Note: the PDK is modified. The flow below ran on IHP SG13G2 with a modified .lib file, in which the cells' delays, pin capacitances and power were randomly rescaled. The results are therefore not those of the original IHP SG13G2. The other PDK files (.lef, .gds, wire RC) are unchanged.

## config.mk

```make
export PLATFORM = ihp-sg13g2
export DESIGN_NAME = fetch_stage
export DESIGN_NICKNAME = d
export VERILOG_FILES = /design/src/rtl/fetch_stage_pkg.sv /design/src/rtl/fetch_stage_if_rr_reg.sv /design/src/rtl/fetch_stage.sv
export SDC_FILE = /design/constraint.sdc
export NUM_CORES = 1
export LEC_CHECK = 0
export ABC_AREA = 1
export ABC_CLOCK_PERIOD_IN_PS = 1650
export BUFFER_PORTS_ARGS = -buffer_cell sg13g2_buf_2
export CAP_MARGIN = 10
export CORE_MARGIN = 24
export CORE_UTILIZATION = 41
export CTS_BUF_LIST = sg13g2_buf_2
export DETAILED_ROUTE_END_ITERATION = 7
export GPL_TIMING_DRIVEN = 0
export LIB_FILES = /design/modified/sg13g2_stdcell_typ_1p20V_25C.lib
export PLACE_DENSITY_LB_ADDON = 0.08
export REMOVE_ABC_BUFFERS = 1
export SYNTH_ARGS = -nofsm -noshare
export SYNTH_HDL_FRONTEND = slang
export SYNTH_SLANG_ARGS = --single-unit
```

## constraint.sdc

```tcl
create_clock -name clk -period 1.65 [get_ports clk]
set_clock_uncertainty 0.1 [all_clocks]
set_input_delay 0.2475 -clock clk [delete_from_list [all_inputs] [get_ports clk]]
set_output_delay 0.2475 -clock clk [all_outputs]
set_load 0.02 [all_outputs]
```

## src/rtl/fetch_stage_pkg.sv

```systemverilog
// -----------------------------------------------------------------------------
// fetch_stage_pkg
// Shared encodings for the front end: base opcodes that later stages decode,
// the architectural zero register, the bubble instruction, and small helpers
// that pull decode fields out of a 32-bit instruction word.
// -----------------------------------------------------------------------------
package fetch_stage_pkg;

  localparam logic [6:0]  OPC_JAL    = 7'b1101111;
  localparam logic [6:0]  OPC_JALR   = 7'b1100111;
  localparam logic [6:0]  OPC_BRANCH = 7'b1100011;
  localparam logic [6:0]  OPC_LUI    = 7'b0110111;
  localparam logic [6:0]  OPC_AUIPC  = 7'b0010111;
  localparam logic [6:0]  OPC_STORE  = 7'b0100011;

  localparam logic [4:0]  ZERO_REG   = 5'd0;

  // addi x0,x0,0 : architecturally a no-op, used as the pipeline bubble
  localparam logic [31:0] NOP_INSTR  = 32'h0000_0013;

  function automatic logic [4:0] rs1_of(input logic [31:0] instr);
    return instr[19:15];
  endfunction

  function automatic logic [4:0] rs2_of(input logic [31:0] instr);
    return instr[24:20];
  endfunction

  function automatic logic [6:0] opcode_of(input logic [31:0] instr);
    return instr[6:0];
  endfunction

endpackage

```

## src/rtl/fetch_stage_if_rr_reg.sv

```systemverilog
// -----------------------------------------------------------------------------
// fetch_stage_if_rr_reg
// IF/RR pipeline register. Loads a fetched instruction when the fetch stage
// issues, otherwise presents a bubble (valid low, NOP encoding).
// Ports:
//   clk, rst_n        clock, synchronous active-low reset
//   i_load            capture i_pc/i_instr this edge
//   i_bubble          insert a bubble this edge (ignored when i_load is set)
//   i_pc, i_instr     instruction coming out of the IF slot
//   o_valid           register holds a real instruction
//   o_pc, o_instr     registered PC / instruction (NOP when !o_valid)
// -----------------------------------------------------------------------------
module fetch_stage_if_rr_reg
  import fetch_stage_pkg::*;
#(
  parameter int          XLEN      = 32,
  parameter logic [31:0] BUBBLE    = fetch_stage_pkg::NOP_INSTR
) (
  input  logic            clk,
  input  logic            rst_n,
  input  logic            i_load,
  input  logic            i_bubble,
  input  logic [XLEN-1:0] i_pc,
  input  logic [31:0]     i_instr,
  output logic            o_valid,
  output logic [XLEN-1:0] o_pc,
  output logic [31:0]     o_instr
);

  logic            r_valid;
  logic [XLEN-1:0] r_pc;
  logic [31:0]     r_instr;

  // Pipeline register: load beats bubble; pc is left alone on a bubble.
  always_ff @(posedge clk) begin
    if (!rst_n) begin
      r_valid <= 1'b0;
      r_pc    <= {XLEN{1'b0}};
      r_instr <= BUBBLE;
    end else if (i_load) begin
      r_valid <= 1'b1;
      r_pc    <= i_pc;
      r_instr <= i_instr;
    end else if (i_bubble) begin
      r_valid <= 1'b0;
      r_instr <= BUBBLE;
    end else begin
      r_valid <= r_valid;
      r_pc    <= r_pc;
      r_instr <= r_instr;
    end
  end

  assign o_valid = r_valid;
  assign o_pc    = r_pc;
  assign o_instr = r_instr;

endmodule

```

## src/rtl/fetch_stage.sv

```systemverilog
// -----------------------------------------------------------------------------
// fetch_stage
// Instruction fetch: owns the PC, drives a synchronous instruction memory
// (data returns the cycle after the request), holds the fetched instruction
// in the IF slot, and issues it into the IF/RR register unless stalled.
// Taken branches/jumps from the ALU redirect the PC and flush the front end.
// Ports:
//   clk, rst_n                    clock, synchronous active-low reset
//   imem_req/imem_addr            memory read request and word address
//   imem_rdata                    instruction, valid the cycle after imem_req
//   data_stall                    RAW hazard on the IF instruction: hold it
//   control_stall                 RR holds a branch/jump: hold, stop fetching
//   redirect_valid/_taken/_target branch/jump resolution from the ALU
//   if_rs1/if_rs2/if_opcode       IF slot decode fields for the stall unit
//   rr_valid/rr_pc/rr_instr       IF/RR register contents
// -----------------------------------------------------------------------------
module fetch_stage
  import fetch_stage_pkg::*;
#(
  parameter int             XLEN      = 32,
  parameter logic [XLEN-1:0] RESET_PC = {XLEN{1'b0}},
  parameter logic [31:0]    NOP_INSTR = fetch_stage_pkg::NOP_INSTR
) (
  input  logic            clk,
  input  logic            rst_n,
  output logic            imem_req,
  output logic [XLEN-1:0] imem_addr,
  input  logic [31:0]     imem_rdata,
  input  logic            data_stall,
  input  logic            control_stall,
  input  logic            redirect_valid,
  input  logic            redirect_taken,
  input  logic [XLEN-1:0] redirect_target,
  output logic [4:0]      if_rs1,
  output logic [4:0]      if_rs2,
  output logic [6:0]      if_opcode,
  output logic            rr_valid,
  output logic [XLEN-1:0] rr_pc,
  output logic [31:0]     rr_instr
);

  typedef enum logic [0:0] {
    ST_FETCH   = 1'b0,
    ST_WAIT_BR = 1'b1
  } state_e;

  localparam logic [XLEN-1:0] PC_STEP = {{(XLEN-3){1'b0}}, 3'b100};

  state_e          r_state, w_state_nxt;
  logic [XLEN-1:0] r_pc;
  logic            r_inflight;
  logic [XLEN-1:0] r_req_pc;

  // IF slot plus a one-entry catch buffer. A request made while the slot was
  // empty can return just as the slot fills and then stalls; the buffer keeps
  // that response so the slot is never overwritten and the PC need not rewind.
  logic            r_slot_valid, w_slot_valid_nxt;
  logic [XLEN-1:0] r_slot_pc,    w_slot_pc_nxt;
  logic [31:0]     r_slot_instr, w_slot_instr_nxt;
  logic            r_buf_valid,  w_buf_valid_nxt;
  logic [XLEN-1:0] r_buf_pc,     w_buf_pc_nxt;
  logic [31:0]     r_buf_instr,  w_buf_instr_nxt;

  logic w_in_fetch;
  logic w_issue;
  logic w_req;
  logic w_flush;
  logic w_unused;

  assign w_in_fetch = (r_state == ST_FETCH);
  // A redirect owns the cycle: nothing issues or fetches alongside it.
  assign w_issue = r_slot_valid & ~data_stall & ~control_stall & w_in_fetch & ~redirect_valid;
  assign w_req   = rst_n & w_in_fetch & ~control_stall & (~r_slot_valid | w_issue) & ~redirect_valid;
  assign w_flush = redirect_valid & redirect_taken;

  // Target low bits are dropped to keep fetches word aligned.
  assign w_unused = ^redirect_target[1:0];

  // Next-state logic: redirect always returns to FETCH; control_stall parks in WAIT_BR.
  always_comb begin
    w_state_nxt = r_state;
    case (r_state)
      ST_FETCH: begin
        if (redirect_valid) begin
          w_state_nxt = ST_FETCH;
        end else if (control_stall) begin
          w_state_nxt = ST_WAIT_BR;
        end else begin
          w_state_nxt = ST_FETCH;
        end
      end
      ST_WAIT_BR: begin
        if (redirect_valid) begin
          w_state_nxt = ST_FETCH;
        end else begin
          w_state_nxt = ST_WAIT_BR;
        end
      end
      default: w_state_nxt = ST_FETCH;
    endcase
  end

  // Slot/buffer update. A response is present whenever a request was made
  // last cycle; on a taken redirect it is on the wrong path and is discarded.
  always_comb begin
    w_slot_valid_nxt = r_slot_valid;
    w_slot_pc_nxt    = r_slot_pc;
    w_slot_instr_nxt = r_slot_instr;
    w_buf_valid_nxt  = r_buf_valid;
    w_buf_pc_nxt     = r_buf_pc;
    w_buf_instr_nxt  = r_buf_instr;
    if (w_flush) begin
      w_slot_valid_nxt = 1'b0;
      w_buf_valid_nxt  = 1'b0;
    end else if (w_issue) begin
      if (r_buf_valid) begin
        w_slot_valid_nxt = 1'b1;
        w_slot_pc_nxt    = r_buf_pc;
        w_slot_instr_nxt = r_buf_instr;
        w_buf_valid_nxt  = r_inflight;
        w_buf_pc_nxt     = r_req_pc;
        w_buf_instr_nxt  = imem_rdata;
      end else if (r_inflight) begin
        w_slot_valid_nxt = 1'b1;
        w_slot_pc_nxt    = r_req_pc;
        w_slot_instr_nxt = imem_rdata;
      end else begin
        w_slot_valid_nxt = 1'b0;
      end
    end else if (r_inflight) begin
      if (r_slot_valid) begin
        w_buf_valid_nxt  = 1'b1;
        w_buf_pc_nxt     = r_req_pc;
        w_buf_instr_nxt  = imem_rdata;
      end else begin
        w_slot_valid_nxt = 1'b1;
        w_slot_pc_nxt    = r_req_pc;
        w_slot_instr_nxt = imem_rdata;
      end
    end else begin
      w_slot_valid_nxt = r_slot_valid;
    end
  end

  // State, PC, request tracking and IF slot registers.
  always_ff @(posedge clk) begin
    if (!rst_n) begin
      r_state      <= ST_FETCH;
      r_pc         <= RESET_PC;
      r_inflight   <= 1'b0;
      r_req_pc     <= {XLEN{1'b0}};
      r_slot_valid <= 1'b0;
      r_slot_pc    <= {XLEN{1'b0}};
      r_slot_instr <= NOP_INSTR;
      r_buf_valid  <= 1'b0;
      r_buf_pc     <= {XLEN{1'b0}};
      r_buf_instr  <= NOP_INSTR;
    end else begin
      r_state      <= w_state_nxt;
      r_inflight   <= w_req;
      r_slot_valid <= w_slot_valid_nxt;
      r_slot_pc    <= w_slot_pc_nxt;
      r_slot_instr <= w_slot_instr_nxt;
      r_buf_valid  <= w_buf_valid_nxt;
      r_buf_pc     <= w_buf_pc_nxt;
      r_buf_instr  <= w_buf_instr_nxt;
      if (w_req) begin
        r_req_pc <= r_pc;
      end else begin
        r_req_pc <= r_req_pc;
      end
      if (w_flush) begin
        r_pc <= {redirect_target[XLEN-1:2], 2'b00};
      end else if (w_req) begin
        r_pc <= r_pc + PC_STEP;
      end else begin
        r_pc <= r_pc;
      end
    end
  end

  assign imem_req  = w_req;
  assign imem_addr = r_pc;

  assign if_rs1    = r_slot_valid ? rs1_of(r_slot_instr)    : ZERO_REG;
  assign if_rs2    = r_slot_valid ? rs2_of(r_slot_instr)    : ZERO_REG;
  assign if_opcode = r_slot_valid ? opcode_of(r_slot_instr) : NOP_INSTR[6:0];

  fetch_stage_if_rr_reg #(
    .XLEN   (XLEN),
    .BUBBLE (NOP_INSTR)
  ) u_if_rr_reg (
    .clk      (clk),
    .rst_n    (rst_n),
    .i_load   (w_issue),
    .i_bubble (~w_issue),
    .i_pc     (r_slot_pc),
    .i_instr  (r_slot_instr),
    .o_valid  (rr_valid),
    .o_pc     (rr_pc),
    .o_instr  (rr_instr)
  );

endmodule

```

## ihp-sg13g2_excerpts/config.mk

```make
# Some lines of ihp-sg13g2/config.mk
# The design's config.mk overrides what is set with ?=.
export DONT_USE_CELLS += \
sg13g2_lgcp_1 \
sg13g2_sighold \
sg13g2_slgcp_1 \
sg13g2_dfrbp_2
export MIN_ROUTING_LAYER    ?= Metal2
export MAX_ROUTING_LAYER    ?= Metal5
```

## ihp-sg13g2_excerpts/tech.lef

```lef
# Some lines of ihp-sg13g2/lef/sg13g2_tech.lef
LAYER Metal2
  TYPE ROUTING ;
  DIRECTION VERTICAL ;
  PITCH 0.48 ;
  WIDTH 0.20 ;
END Metal2
LAYER Metal3
  TYPE ROUTING ;
  DIRECTION HORIZONTAL ;
  PITCH 0.42 ;
  WIDTH 0.20 ;
END Metal3
LAYER Metal4
  TYPE ROUTING ;
  DIRECTION VERTICAL ;
  PITCH 0.48 ;
  WIDTH 0.20 ;
END Metal4
LAYER Metal5
  TYPE ROUTING ;
  DIRECTION HORIZONTAL ;
  PITCH 0.42 ;
  WIDTH 0.20 ;
END Metal5
# Some lines of ihp-sg13g2/lef/sg13g2_stdcell.lef
SITE CoreSite
  CLASS CORE ;
  SIZE 0.48 BY 3.78 ;
END CoreSite
```

## ihp-sg13g2_excerpts/setRC.tcl

```tcl
# Some lines of ihp-sg13g2/setRC.tcl
# kohm/um and pF/um, for estimates until the routed wires are extracted.
set_layer_rc -layer Metal2 -resistance 2.53519E-03 -capacitance 1.69121E-04
set_layer_rc -layer Metal3 -resistance 1.54329E-03 -capacitance 1.82832E-04
set_layer_rc -layer Metal4 -resistance 6.31424E-04 -capacitance 1.66454E-04
set_layer_rc -layer Metal5 -resistance 6.84051E-04 -capacitance 8.57431E-05
set_wire_rc -signal -resistance 2.07259E-03 -capacitance 1.73072E-04
set_wire_rc -clock -resistance 2.48603E-03 -capacitance 1.44812E-04
```

## ihp-sg13g2_excerpts/modified/cells.lib

```liberty
/* modified .lib (not the original values) */
/* Excerpt of the modified library that the flow read. It holds, for a selection of cell families,
   the type with the most total area after synthesis (run 1). It also covers part of the worst setup
   path after synthesis (run 1). Delay tables are given for some arcs of that path, cut to the rows
   and columns near its slews and loads. Further tables are examples, with their first few index
   points only. Everything else is left out. */
/* /design/modified/sg13g2_stdcell_typ_1p20V_25C.lib (modified) */
library (sg13g2_stdcell_typ_1p20V_25C) {
  delay_model : table_lookup;
  capacitive_load_unit (1,pf);
  leakage_power_unit : "1pW";
  time_unit : "1ns";
  voltage_unit : "1V";
  nom_voltage : 1.2;
  power_lut_template (POWER_7x7ds1) {
    variable_1 : input_transition_time;
    variable_2 : total_output_net_capacitance;
  }
  lu_table_template (TIMING_DELAY_7x7ds1) {
    variable_1 : input_net_transition;
    variable_2 : total_output_net_capacitance;
  }
  power_lut_template (passive_POWER_7x1ds1) {
    variable_1 : input_transition_time;
  }
  cell (sg13g2_a21oi_1) {
    area : 9.072;
    cell_leakage_power : 50.3699;
    pin (Y) {
      direction : "output";
      function : "!((A1*A2)+B1)";
      timing () {
        related_pin : "A1";
        timing_sense : negative_unate;
        timing_type : combinational;
        cell_rise (TIMING_DELAY_7x7ds1) {
          index_1 ("0.0186, 0.0966");
          index_2 ("0.001, 0.0234");
          values ( \
            "0.0267388, 0.101861", \
            "0.0414092, 0.120362" \
          );
        }
      }
      internal_power () {
        related_pin : "B1";
        rise_power (POWER_7x7ds1) {
          index_1 ("0.0186, 0.0966, 0.174");
          index_2 ("0.001, 0.0234, 0.039");
          values ( \
            "0.0019843, 0.00238021, 0.00234369", \
            "0.00193171, 0.00216001, 0.00220251", \
            "0.00206797, 0.00209228, 0.00214493" \
          );
        }
      }
    }
    pin (A1) {
      direction : "input";
      capacitance : 0.00271253;
    }
    pin (A2) {
      direction : "input";
      capacitance : 0.00274454;
    }
    pin (B1) {
      direction : "input";
      capacitance : 0.00259046;
    }
  }
  cell (sg13g2_and3_1) {
    area : 12.7008;
    cell_leakage_power : 114.396;
    pin (X) {
      direction : "output";
      function : "(A*B*C)";
      timing () {
        related_pin : "A";
        timing_sense : positive_unate;
        timing_type : combinational;
        cell_rise (TIMING_DELAY_7x7ds1) {
          index_1 ("0.0186, 0.0966, 0.174");
          index_2 ("0.001, 0.0234, 0.039");
          values ( \
            "0.0485462, 0.0893743, 0.113114", \
            "0.065718, 0.106822, 0.130717", \
            "0.0782185, 0.120151, 0.144059" \
          );
        }
      }
    }
    pin (A) {
      direction : "input";
      capacitance : 0.00258643;
    }
    pin (B) {
      direction : "input";
      capacitance : 0.0025647;
    }
    pin (C) {
      direction : "input";
      capacitance : 0.00257293;
    }
  }
  cell (sg13g2_buf_1) {
    area : 7.2576;
    cell_leakage_power : 90.4599;
    pin (X) {
      direction : "output";
      function : "A";
      timing () {
        related_pin : "A";
        timing_sense : positive_unate;
        timing_type : combinational;
        cell_rise (TIMING_DELAY_7x7ds1) {
          index_1 ("0.0186, 0.0966, 0.174");
          index_2 ("0.001, 0.0234");
          values ( \
            "0.0303175, 0.0703421", \
            "0.0506143, 0.0910291", \
            "0.0633107, 0.104175" \
          );
        }
      }
    }
    pin (A) {
      direction : "input";
      capacitance : 0.00219549;
    }
  }
  cell (sg13g2_dfrbpq_1) {
    area : 48.9888;
    cell_leakage_power : 382.887;
    pin (Q) {
      direction : "output";
      function : "IQ";
      timing () {
        related_pin : "CLK";
        timing_sense : non_unate;
        timing_type : rising_edge;
        cell_rise (TIMING_DELAY_7x7ds1) {
          index_1 ("0.0186, 0.0966");
          index_2 ("0.0234, 0.039");
          values ( \
            "0.157305, 0.188059", \
            "0.184388, 0.215225" \
          );
        }
      }
    }
    pin (CLK) {
      direction : "input";
      capacitance : 0.00274198;
      internal_power () {
        rise_power (passive_POWER_7x1ds1) {
          index_1 ("0.0186, 0.0966, 0.174");
          values ( \
            "0.0101631, 0.00980766, 0.00983195" \
          );
        }
      }
    }
    pin (D) {
      direction : "input";
      capacitance : 0.00140542;
    }
    pin (RESET_B) {
      direction : "input";
      capacitance : 0.00503579;
    }
    ff (IQ,IQN) {
      clear : "RESET_B'";
      clocked_on : "CLK";
      next_state : "D";
    }
  }
  cell (sg13g2_inv_1) {
    area : 5.4432;
    cell_leakage_power : 49.1425;
    pin (Y) {
      direction : "output";
      function : "!(A)";
      timing () {
        related_pin : "A";
        timing_sense : negative_unate;
        timing_type : combinational;
        cell_rise (TIMING_DELAY_7x7ds1) {
          index_1 ("0.0186, 0.0966, 0.174");
          index_2 ("0.001, 0.0234");
          values ( \
            "0.0156292, 0.0645216", \
            "0.0302734, 0.096808", \
            "0.0375891, 0.122383" \
          );
        }
      }
    }
    pin (A) {
      direction : "input";
      capacitance : 0.00252336;
    }
  }
  cell (sg13g2_nand2_1) {
    area : 7.2576;
    cell_leakage_power : 39.8103;
    pin (Y) {
      direction : "output";
      function : "!(A*B)";
    }
    pin (A) {
      direction : "input";
      capacitance : 0.00291479;
    }
    pin (B) {
      direction : "input";
      capacitance : 0.0030079;
    }
  }
  cell (sg13g2_nand2_2) {
    area : 10.8864;
    pin (Y) {
      direction : "output";
      function : "!(A*B)";
      timing () {
        related_pin : "A";
        timing_sense : negative_unate;
        timing_type : combinational;
        cell_fall (TIMING_DELAY_7x7ds1) {
          index_1 ("0.0186, 0.0966");
          index_2 ("0.001, 0.0468");
          values ( \
            "0.0208192, 0.0963652", \
            "0.0364982, 0.127414" \
          );
        }
      }
      timing () {
        related_pin : "B";
        timing_sense : negative_unate;
        timing_type : combinational;
        cell_fall (TIMING_DELAY_7x7ds1) {
          index_1 ("0.0186, 0.0966, 0.174");
          index_2 ("0.001, 0.0468");
          values ( \
            "0.0251548, 0.0998887", \
            "0.0430166, 0.127615", \
            "0.0530447, 0.151277" \
          );
        }
      }
    }
    pin (A) {
      direction : "input";
      capacitance : 0.00564754;
    }
    pin (B) {
      direction : "input";
      capacitance : 0.00577026;
    }
  }
  cell (sg13g2_nor2_1) {
    area : 7.2576;
    cell_leakage_power : 55.5587;
    pin (Y) {
      direction : "output";
      function : "!(A+B)";
      internal_power () {
        related_pin : "B";
        rise_power (POWER_7x7ds1) {
          index_1 ("0.0186, 0.0966, 0.174");
          index_2 ("0.001, 0.0234, 0.039");
          values ( \
            "0.00150292, 0.00178403, 0.00178571", \
            "0.00144679, 0.0016136, 0.0016375", \
            "0.00155047, 0.00159872, 0.00161153" \
          );
        }
      }
    }
    pin (A) {
      direction : "input";
      capacitance : 0.00255417;
    }
    pin (B) {
      direction : "input";
      capacitance : 0.00245201;
    }
  }
  cell (sg13g2_nor2b_2) {
    area : 12.7008;
    pin (Y) {
      direction : "output";
      function : "!(A+!B_N)";
      timing () {
        related_pin : "A";
        timing_sense : negative_unate;
        timing_type : combinational;
        cell_rise (TIMING_DELAY_7x7ds1) {
          index_1 ("0.0186, 0.0966");
          index_2 ("0.001, 0.0468");
          values ( \
            "0.0156682, 0.0851282", \
            "0.0261657, 0.103144" \
          );
        }
      }
    }
    pin (A) {
      direction : "input";
      capacitance : 0.00476419;
    }
    pin (B_N) {
      direction : "input";
      capacitance : 0.00225159;
    }
  }
  cell (sg13g2_nor3_2) {
    area : 16.3296;
    pin (Y) {
      direction : "output";
      function : "!(A+B+C)";
      timing () {
        related_pin : "B";
        timing_sense : negative_unate;
        timing_type : combinational;
        cell_fall (TIMING_DELAY_7x7ds1) {
          index_1 ("0.0186, 0.0966");
          index_2 ("0.001, 0.0468, 0.078");
          values ( \
            "0.0132581, 0.0403093, 0.0580186", \
            "0.0270364, 0.0642136, 0.0831795" \
          );
        }
      }
    }
    pin (A) {
      direction : "input";
      capacitance : 0.00483814;
    }
    pin (B) {
      direction : "input";
      capacitance : 0.00483151;
    }
    pin (C) {
      direction : "input";
      capacitance : 0.00468035;
    }
  }
  cell (sg13g2_nor4_1) {
    area : 10.8864;
    pin (Y) {
      direction : "output";
      function : "!(A+B+C+D)";
      timing () {
        related_pin : "D";
        timing_sense : negative_unate;
        timing_type : combinational;
        cell_rise (TIMING_DELAY_7x7ds1) {
          index_1 ("0.0186, 0.0966, 0.174");
          index_2 ("0.001, 0.0234, 0.039");
          values ( \
            "0.036354, 0.173749, 0.267287", \
            "0.0488276, 0.186742, 0.280717", \
            "0.0585159, 0.200564, 0.294459" \
          );
        }
      }
    }
    pin (A) {
      direction : "input";
      capacitance : 0.00250887;
    }
    pin (B) {
      direction : "input";
      capacitance : 0.00252252;
    }
    pin (C) {
      direction : "input";
      capacitance : 0.00249676;
    }
    pin (D) {
      direction : "input";
      capacitance : 0.00237938;
    }
  }
  cell (sg13g2_o21ai_1) {
    area : 9.072;
    cell_leakage_power : 98.7792;
    pin (Y) {
      direction : "output";
      function : "!((A1+A2)*B1)";
      timing () {
        related_pin : "A1";
        timing_sense : negative_unate;
        timing_type : combinational;
        cell_rise (TIMING_DELAY_7x7ds1) {
          index_1 ("0.0186, 0.0966");
          index_2 ("0.001, 0.0234, 0.039");
          values ( \
            "0.0588205, 0.196792, 0.291266", \
            "0.0839065, 0.225308, 0.320031" \
          );
        }
      }
    }
    pin (A1) {
      direction : "input";
      capacitance : 0.00340527;
    }
    pin (A2) {
      direction : "input";
      capacitance : 0.00337401;
    }
    pin (B1) {
      direction : "input";
      capacitance : 0.00324173;
    }
  }
  cell (sg13g2_tiehi) {
    area : 7.2576;
    cell_leakage_power : 46.4529;
    pin (L_HI) {
      direction : "output";
      function : "1";
    }
  }
  cell (sg13g2_xnor2_1) {
    area : 14.5152;
    cell_leakage_power : 169.447;
    pin (Y) {
      direction : "output";
      function : "!(A^B)";
      timing () {
        related_pin : "A";
        timing_sense : non_unate;
        timing_type : combinational;
        cell_rise (TIMING_DELAY_7x7ds1) {
          index_1 ("0.0186, 0.0966");
          index_2 ("0.001, 0.0234, 0.039");
          values ( \
            "0.0359014, 0.123034, 0.182389", \
            "0.0540789, 0.144265, 0.20386" \
          );
        }
      }
    }
    pin (A) {
      direction : "input";
      capacitance : 0.00483474;
    }
    pin (B) {
      direction : "input";
      capacitance : 0.00437595;
    }
  }
}
```

Results with the modified .lib:
# Word-level counts from Yosys, hierarchy flattened
# Index checks and enable logic that the tools add are counted.
# W data, S select, Z words.
# totals
word_cells,79
regBits,261
out_inout_bits,115
# op_classes
add_sub_neg,1
bitwise,17
n_mux,36
n_reduce_logical,9
n_eq_ne,2
# ops
op,n
$mux W32,20
$add A32 B3 Y32 const B,1
$mux W1,12
$mux W5,2
$and A1 B1 Y1,9
$reduce_and A4 Y1,2
$reduce_bool A2 Y1,4
$mux W7,1
$not A1 Y1,7
$reduce_and A2 Y1,2
$ne A2 B1 Y1 const B,1
$ne A2 B2 Y1 const B,1
$pmux W1 S2,1
$reduce_or A2 Y1,1
$or A1 B1 Y1,1

# Logic depth before layout (Yosys ltp)
# Gate-level depths: netlist (run 1).
# depth
word_depth,10
ltp_mapped,19

# Hierarchy
# Synthesis (run 1) repeated with hierarchy kept, for this count alone.
# hier_totals
cells_unflattened,1423
area_unflattened_um2,22316.8
# modules_own_cells
module,n_inst,area_per_inst_um2,cells_each,seq_area_each_um2
fetch_stage,1,16980.7,1135,9209.9
fetch_stage_if_rr_reg,1,5336.2,288,3184.3

# Worst setup path before layout (run 1)
# OpenSTA, ideal clock, no wires.
# synth_path
path_kind,register to register
startpoint,"register r_pc[3], in the netlist imem_addr[3]"
endpoint,"register r_pc[31], in the netlist imem_addr[31]"
setup_slack_ns,0.421
stages_incl_launch_ff,19
arrival_ns,1.049
path_cell_list,dfrbpq_1 -> nand2_2 -> nor4_2 -> nand2_2 -> nor4_2 -> nand2_2 -> nor4_2 -> nand2_2 -> nor4_2 -> nand2_2 -> nor4_2 -> nand2_2 -> nor4_2 -> nand2_2 -> nor4_1 -> nor3_2 -> nor2b_2 -> nor2b_2 -> nor2b_2
# synth_via
elab_chain_len,3
# synth_lines
element,line,rtl
from (decl),fetch_stage.sv:50,logic [XLEN-1:0] r_pc;
from (signal assigned),fetch_stage.sv:173,"r_pc <= {redirect_target[XLEN-1:2], 2'b00};"
from (signal assigned),fetch_stage.sv:175,r_pc <= r_pc + PC_STEP;
from (signal assigned),fetch_stage.sv:177,r_pc <= r_pc;
$add A32 B3 Y32,fetch_stage.sv:175,
$mux W32,fetch_stage.sv:174,end else if (w_req) begin
$mux W32,fetch_stage.sv:172,if (w_flush) begin
# No other way between the ends. The select of a mux whose other input is x is not followed.
# A chain may end at the register's enable or synchronous reset.

# Worst setup path in the final report (run 1)
# layout_path
startpoint,register r_slot_valid
endpoint,register r_slot_instr[1]
# layout_via
elab_chain_len,6
elab_cells_between_ends,8
# layout_lines
element,line,rtl
from (decl),fetch_stage.sv:57,"logic r_slot_valid, w_slot_valid_nxt;"
from (signal assigned),fetch_stage.sv:161,r_slot_valid <= w_slot_valid_nxt;
$and A1 B1 Y1 (4 in a row),fetch_stage.sv:72,assign w_issue = r_slot_valid & ~data_stall & ~control_stall & w_in_fetch & ~redirect_valid;
$ne A2 B1 Y1 (no source line) or $reduce_bool A2 Y1 (tied branches),-,
$reduce_and A4 Y1 (no source line),-,
to (signal assigned),fetch_stage.sv:163,r_slot_instr <= w_slot_instr_nxt;
to (decl),fetch_stage.sv:59,"logic [31:0] r_slot_instr, w_slot_instr_nxt;"
# Parallel ways exist; a longest one is shown, timed or not.

# Use of the excerpt's cells after synthesis (run 1)
# synth_cells_by_type
cell,n,area_um2
dfrbpq_1,251,12296.2
nor2_1,402,2917.6
a21oi_1,173,1569.5
inv_1,132,718.5
buf_1,97,704.0
nand2_1,18,130.6
o21ai_1,11,99.8
nand2_2,7,76.2
xnor2_1,5,72.6
nor4_1,5,54.4
nor2b_2,3,38.1
nor3_2,2,32.7
and3_1,1,12.7
tiehi,1,7.3
other types (12),238,2356.7
total,1346,21086.7

# Cell delays on the worst setup path before layout (run 1)
# OpenSTA, ideal clock, no wires.
# synth_launch
path_kind,register to register
launch_clock_arrival_ns,0.0000
# synth_path_arcs
cell,arc,edge_in_out,input_transition_ns,fanout,load_pF,arc_delay_ns
dfrbpq_1,CLK to Q,rise to rise,0.0000,5,0.0360,0.1756
nand2_2,B to Y,rise to fall,0.1089,2,0.0070,0.0559
nor4_2,D to Y,fall to rise,0.0364,3,0.0109,0.0654
nand2_2,A to Y,rise to fall,0.0781,3,0.0095,0.0491
nor4_2,D to Y,fall to rise,0.0380,2,0.0087,0.0587
nand2_2,A to Y,rise to fall,0.0690,3,0.0095,0.0469
nor4_2,D to Y,fall to rise,0.0368,2,0.0087,0.0585
nand2_2,A to Y,rise to fall,0.0690,3,0.0095,0.0469
nor4_2,D to Y,fall to rise,0.0368,3,0.0108,0.0649
nand2_2,A to Y,rise to fall,0.0775,3,0.0094,0.0486
nor4_2,D to Y,fall to rise,0.0375,3,0.0108,0.0650
nand2_2,A to Y,rise to fall,0.0775,2,0.0070,0.0440
nor4_2,D to Y,fall to rise,0.0328,5,0.0153,0.0783
nand2_2,A to Y,rise to fall,0.0961,3,0.0092,0.0527
nor4_1,D to Y,fall to rise,0.0397,1,0.0048,0.0632
nor3_2,B to Y,rise to fall,0.0736,1,0.0046,0.0257
nor2b_2,A to Y,fall to rise,0.0155,1,0.0049,0.0211
nor2b_2,A to Y,rise to fall,0.0200,1,0.0046,0.0127
nor2b_2,A to Y,fall to rise,0.0128,1,0.0014,0.0155
# synth_path_end
arrival_ns,1.0486
required_time_ns,1.4696
setup_slack_ns,0.4210

Results with the modified .lib:
==> impl_metrics.csv, run 1 <==
group,metric,value,unit
status,status,"complete, but fails checks",
status,violations,"max-fanout violations",
route,postRouteAntennaNets,0,
die,io_pins,185,
synthesis,syn_area,21100,um^2
synthesis,synth_cell_types,26,
clock_tree,htree_levels,4,
hold_path,hp-class,"in -> reg",
synthesis,yosys.cell_count.top_type,"nor2_1",
synthesis,postSynthAreaPerCell,15.7,um^2
grt,grt_pass1_vias,10400,
cells_and_area,post-route-util,0.537,
clock_tree,clock_latency,0.27,ns
cells_and_area,fin_nets,2047,
synthesis,synth_top_area_cell,"dfrbpq_1",
job,maxCapViolCount,0,
grt,grt_util_all_layers,0.0829,
cells_and_area,multi_input_area,7320,um^2
clock_tree,cts_sinks,251,
power_and_ir_drop,p_leak,1230,nW
die,dieArea,75500,um^2
setup_path,crit_fanout,8,
synthesis,synth.area.top_cells,"dfrbpq_1 (58%), nor2_1 (14%), a21oi_1 (7.4%)",
route,drt_pass1_iterations,4,
route,viasPerCell,5.05,
route,avgRoutedWirePerCell,24.1,um
clock_tree,clkTransAtPathRegs,0.03,ns
clock_tree,clk_path_buf_depth,3,
sta,tightest_slew,0.161,ns
sta,slew_violations,0,
route,metal3_length,22.5,mm
route,drt-metal2-wl,24.8,mm
sta,fanout_violations,1,
cells_and_area,drive_above_1_share,0.167,
die,tap_cells,0,
power_and_ir_drop,power_density,387,nW/um^2
die,die_w,275,um
synthesis,synth_top_area_frac,0.583,
grt,overflow,0,
die,die_h,275,um
placed_design,place_hpwl,36.7,mm
grt,grt_first_pass_wirelength,73.5,mm
setup_path,crit_path_end_kind,"flip-flop",
clock_tree,cts_tree,"built",
synthesis,yosysSeqAreaShare,0.583,
cells_and_area,fillers,2948,
synthesis,synth_warnings,1,
sta,fin_crit_sh,0.915,
die,core-area,50500,um^2
cells_and_area,register_area,12300,um^2
sta,min_period,1.51,ns
sta,whs,0.0493,ns
placed_design,gp_congestion,0.537,
route,routed_wl,48.0,mm
sta,hold_viol_final,0,
setup_path,worstPathRequired,1.72,ns
clock_tree,clock-root-buffer,"buf_2",
synthesis,syn_inst,1346,
power_and_ir_drop,p_total,0.0105,W
die,rows,59,
sta,rsz0062_at_grt,"no",
die,start_util,0.417,
synthesis,dominantRegCellSynth,"dfrbpq_1",
sta,relSlewSlack,0.936,
synthesis,ys_top_cells_by_count,"nor2_1 (402), dfrbpq_1 (251), a21oi_1 (173), nor3_1 (142), inv_1 (132)",
sta,finalSetupViolations,0,
cells_and_area,diodes,0,
setup_path,worstSetupPathType,"reg -> reg",
route,wl_metal4,654,um
placed_design,port_buffers,178,
grt,antenna_found_initial,1,
setup_path,cp-start-kind,"flip-flop",
cells_and_area,area_growth_syn_to_layout,28.6,%
route,drtIter0Drc,463,
route,detailroute.via_count,10100,
sta,max_freq,662,MHz
clock_tree,cts_buffers,81,
setup_path,arrival,1.58,ns
grt,grt_max_degree,17,
power_and_ir_drop,vdd_drop_max,5.11,mV
route,drc,0,
synthesis,ys_seq_elements,251,
worst paths after layout:
check,from,to,slack [ns],cells after the start
hold / removal,redirect_taken,imem_addr[4]$_SDFFE_PN0P_,0.05,3
setup / recovery,r_slot_valid$_SDFFE_PP0P_,r_slot_instr[1]$_SDFFE_PN1P_,0.14,23
setup reg to reg,r_slot_valid$_SDFFE_PP0P_,r_slot_instr[1]$_SDFFE_PN1P_,0.14,23
hold reg to reg,r_slot_instr[12]$_SDFFE_PN0P_,u_if_rr_reg.o_instr[12]$_SDFF_PN0_,0.07,1
area by class of cell:
class,instances,area share
flip-flops and latches,251,0.454
multi-input cells,860,0.270
repair buffers,393,0.147
tie cells,255,0.0683
clock buffers,96,0.0321
inverters,135,0.0276
clock inverters,5,0.00134
layer usage:
metal	global-route usage	vias up	part of all wire
Metal3	0.142	110	0.47
Metal4	0	2	0.014
Metal1	-	5529	-
Metal5	0	-	0.00044
Metal2	0.194	4424	0.52
cells in the final DEF, fill, tap and decap left out, drive strengths merged:
cell	Yosys	layout
a21oi	173	173
and2	1	1
xor2	1	1
tielo	1	4
nor3	144	144
inv	135	140
and3	1	1
nor4	11	11
buf	98	425
a22oi	6	6
o21ai	11	11
nand2b	1	1
nor2b	60	60
a221oi	19	19
nor2	402	402
xnor2	5	5
dlygate4sd3	0	64
dfrbpq	251	251
tiehi	1	251
nand2	25	25
registers in the layout, indices dropped and copies added, names as in the netlist:
signal / flops
r_state: 1
r_slot_valid: 1
r_slot_pc: 30
u_if_rr_reg.o_instr: 32
r_req_pc: 30
r_slot_instr: 32
imem_addr: 30
r_buf_instr: 32
r_inflight: 1
u_if_rr_reg.o_valid: 1
r_buf_pc: 30
u_if_rr_reg.o_pc: 30
r_buf_valid: 1
metrics by stage:
step	TNS, ns	cells	worst slack [ns]	instance area [um^2]
after floorplan	-171.37	1501	-1.47	22200
after global placement	-697.65	1679	-4.57	23800
after detailed placement	-122.10	1829	-1.02	24900
after CTS	0	1990	0.00877	26900
after global routing	0	1995	0.00725	27100
final	0	1995	0.140	27100
report_power, final:
part	switching [W]	internal, W
combinational	0.000321	0.000177
clock	0.00155	0.000768
sequential	0.0000414	0.00763
critical path, stage by stage (launching register included):
cell and delay [ns]:
dfrbpq_2 0.13, inv_1 0.03, buf_8 0.05, nor2_1 0.03
nand2_2 0.04, buf_8 0.05, buf_8 0.05, buf_8 0.05
inv_2 0.03, buf_8 0.05, buf_8 0.05, buf_8 0.05
nor2_2 0.02, a21oi_1 0.05, nand2_2 0.09, buf_4 0.08
buf_2 0.08, buf_2 0.08, inv_1 0.02, buf_1 0.09
buf_2 0.09, o21ai_1 0.04, nor2b_1 0.04, o21ai_1 0.03
timing repair:
action / 4_1_cts / 5_1_grt
setup buffers: 2 / 1
hold buffers: 59 / 5
pin swaps: 0 / 2
setup endpoints to repair: 185 / 49
gates resized for setup: 44 / 15
hold endpoints to repair: 62 / 5
logic make-up (layout without fill, tap and decap cells):
family                 count (synthesis)  in the layout  synth area share
AO/OA/AOI/OAI                        209            209            0.0953
buffers and inverters                233            629            0.0694
other                                  2            255          0.000688
XOR/XNOR                               6              6           0.00413
AND/OR/NAND/NOR                      645            645             0.247
flip-flops                           251            251             0.583
Note: power is estimated with default switching activity, not from simulation.
==> inputs of run 2 (changes only) <==
ABC_CLOCK_PERIOD_IN_PS = 1900   (was 1650)
clock period = 1.9 ns   (was 1.65 ns; I/O delays follow)
Results with the modified .lib:
==> run 2 against run 1 <==
Compared with the run above: the run still ends with max-fanout violations unresolved; clock power decreased by 13%; sequential power is 13% lower; routed wire length decreased by 0.17%; setup slack improved by 0.0046 ns; highest routed layer unchanged; global-route usage shrank 0.074 points.
==> impl_metrics.csv, run 2 (same netlist as run 1, synthesis figures left out) <==
group,metric,value,unit
status,status,"complete, but fails checks",
status,violations,"max-fanout violations",
cells_and_area,diodes,0,
clock_tree,cts_tree,"built",
placed_design,dp_cells,1829,
die,tap_cells,0,
sta,tightest_slew,0.161,ns
route,drc,0,
die,start_util,0.417,
die,rows,59,
cells_and_area,fin_nets,2034,
setup_path,crit_path_frequent_cell,"buf_4",
route,postRouteAntennaNets,0,
grt,grt_first_pass_wirelength,72.4,mm
sta,relSlewSlack,0.936,
power_and_ir_drop,p_leak,1240,nW
job,maxCapViolCount,0,
hold_path,hp-class,"in -> reg",
setup_path,path_buf_inv,15,
die,core-area,50500,um^2
die,dieArea,75500,um^2
grt,grt_pass1_vias,10200,
route,routed_wl,47.9,mm
sta,finalSetupViolations,0,
power_and_ir_drop,power_density,340,nW/um^2
power_and_ir_drop,vdd_drop_max,4.44,mV
grt,grt_max_degree,17,
sta,tns,0,ns
sta,slew_violations,0,
grt,antenna_found_initial,1,
sta,hold_viol_final,0,
setup_path,worstSetupPathType,"in -> out",
die,die_w,275,um
setup_path,slowest_delay,0.07,ns
cells_and_area,area_growth_syn_to_layout,26.9,%
placed_design,port_buffers,178,
setup_path,worstPathRequired,1.51,ns
route,detailroute.via_count,10000,
clock_tree,clock_latency,0.27,ns
sta,max_freq,570,MHz
route,drt_pass1_iterations,4,
route,viasPerCell,5.05,
route,drtIter0Drc,434,
cells_and_area,final_cell_mix,"nor2_1 (402), buf_2 (286), tiehi (251)",
clock_tree,htree_levels,4,
sta,whs,0.0472,ns
setup_path,crit_chain,"buf_2 > buf_2 > nand2b_1 > inv_2 > nand2_1 > buf_4 > buf_4 > buf_4 > inv_1 > buf_4 > buf_8 > buf_4 > nor2_1 > nor2_1 > buf_2 > buf_4 > buf_4 > buf_4 > buf_2",
placed_design,gp_congestion,0.537,
clock_tree,cts_buffers,81,
setup_path,cp_slowest_cell,"buf_2",
cells_and_area,final_area,26800,um^2
grt,overflow,0,
sta,min_period,1.76,ns
setup_path,arrival,1.37,ns
die,io_pins,185,
setup_path,critical_path.top_delay_family,"buffers and inverters",
clock_tree,clock-root-buffer,"buf_2",
placed_design,place_hpwl,36.7,mm
setup_path,crit_path_end_kind,"primary output",
clock_tree,cts_sinks,251,
die,die_h,275,um
route,avgRoutedWirePerCell,24.2,um
sta,fanout_violations,1,
cells_and_area,drive_above_1_share,0.163,
clock_tree,clk_path_buf_depth,3,
power_and_ir_drop,p_total,0.00910,W
cells_and_area,final_cells,1982,
grt,grt_util_all_layers,0.0821,
setup_path,cp-start-kind,"input port",
clock_tree,clkTransAtPathRegs,0.03,ns
sta,rsz0062_at_grt,"no",
setup_path,crit_fanout,8,
sta,fin_crit_sh,0.924,
placed_design,placed_area,24900,um^2
cells_and_area,final_common_cell,"nor2_1",
==> run 2: changes by cell type in the layout (fill, tap and decap cells not counted), sizes merged <==
| cell | change |
|---|---|
| dlygate4sd3 | -13 |
==> run 2: metrics by stage <==
step / setup slack [ns] / utilization
after floorplan: -1.25 / -
after detailed placement: -0.807 / 0.493
final: 0.144 / 0.530
after global placement: -4.35 / 0.471
after global routing: 0.00977 / 0.530
after CTS: 0.000351 / 0.516
==> run 2: routing by layer <==
metal	track usage	routed length [um]	share of wire	up-vias
Metal2	0.192	24700	0.52	4416
Metal5	0	43	0.00090	-
Metal4	0	597	0.012	4
Metal1	-	-	-	5496
Metal3	0.142	22600	0.47	95
==> run 2: area by class of cell <==
class,instances,area [um^2]
fillers,2983,23800
flip-flops and latches,251,12300
multi-input cells,860,7310
repair buffers,380,3650
tie cells,255,1850
clock buffers,96,871
inverters,135,746
clock inverters,5,36.3
==> run 2: worst paths after layout <==
| check | slack (ns) | endpoint | cells past startpoint | from |
|---|---|---|---|---|
| max | 0.14 | imem_req | 19 | redirect_valid |
| min reg2reg | 0.07 | u_if_rr_reg.o_instr[12]$_SDFF_PN0_ | 1 | r_slot_instr[12]$_SDFFE_PN0P_ |
| max reg2reg | 0.17 | r_buf_instr[18]$_SDFFE_PN0P_ | 25 | r_slot_valid$_SDFFE_PP0P_ |
| min | 0.05 | imem_addr[29]$_SDFFE_PN0P_ | 3 | redirect_target[29] |
==> run 2: power breakdown <==
part	switching [W]	total, W	internal (W)
clock	0.00135	0.00201	0.000667
sequential	0.0000361	0.00667	0.00663
combinational	0.000276	0.000418	0.000141
==> run 2: tightest hold or removal path, cell delays in order <==
cell	delay, ns
buf_2	0.03
a221oi_1	0.05
nor2_1	0.01
==> run 2: repair_timing <==
action                                 in CTS  in global routing
endpoints found under the hold margin      12                 40
setup buffers                               1                  0
setup endpoints to repair                 162                 43
resized for setup                          25                 10
hold buffers                               12                 39
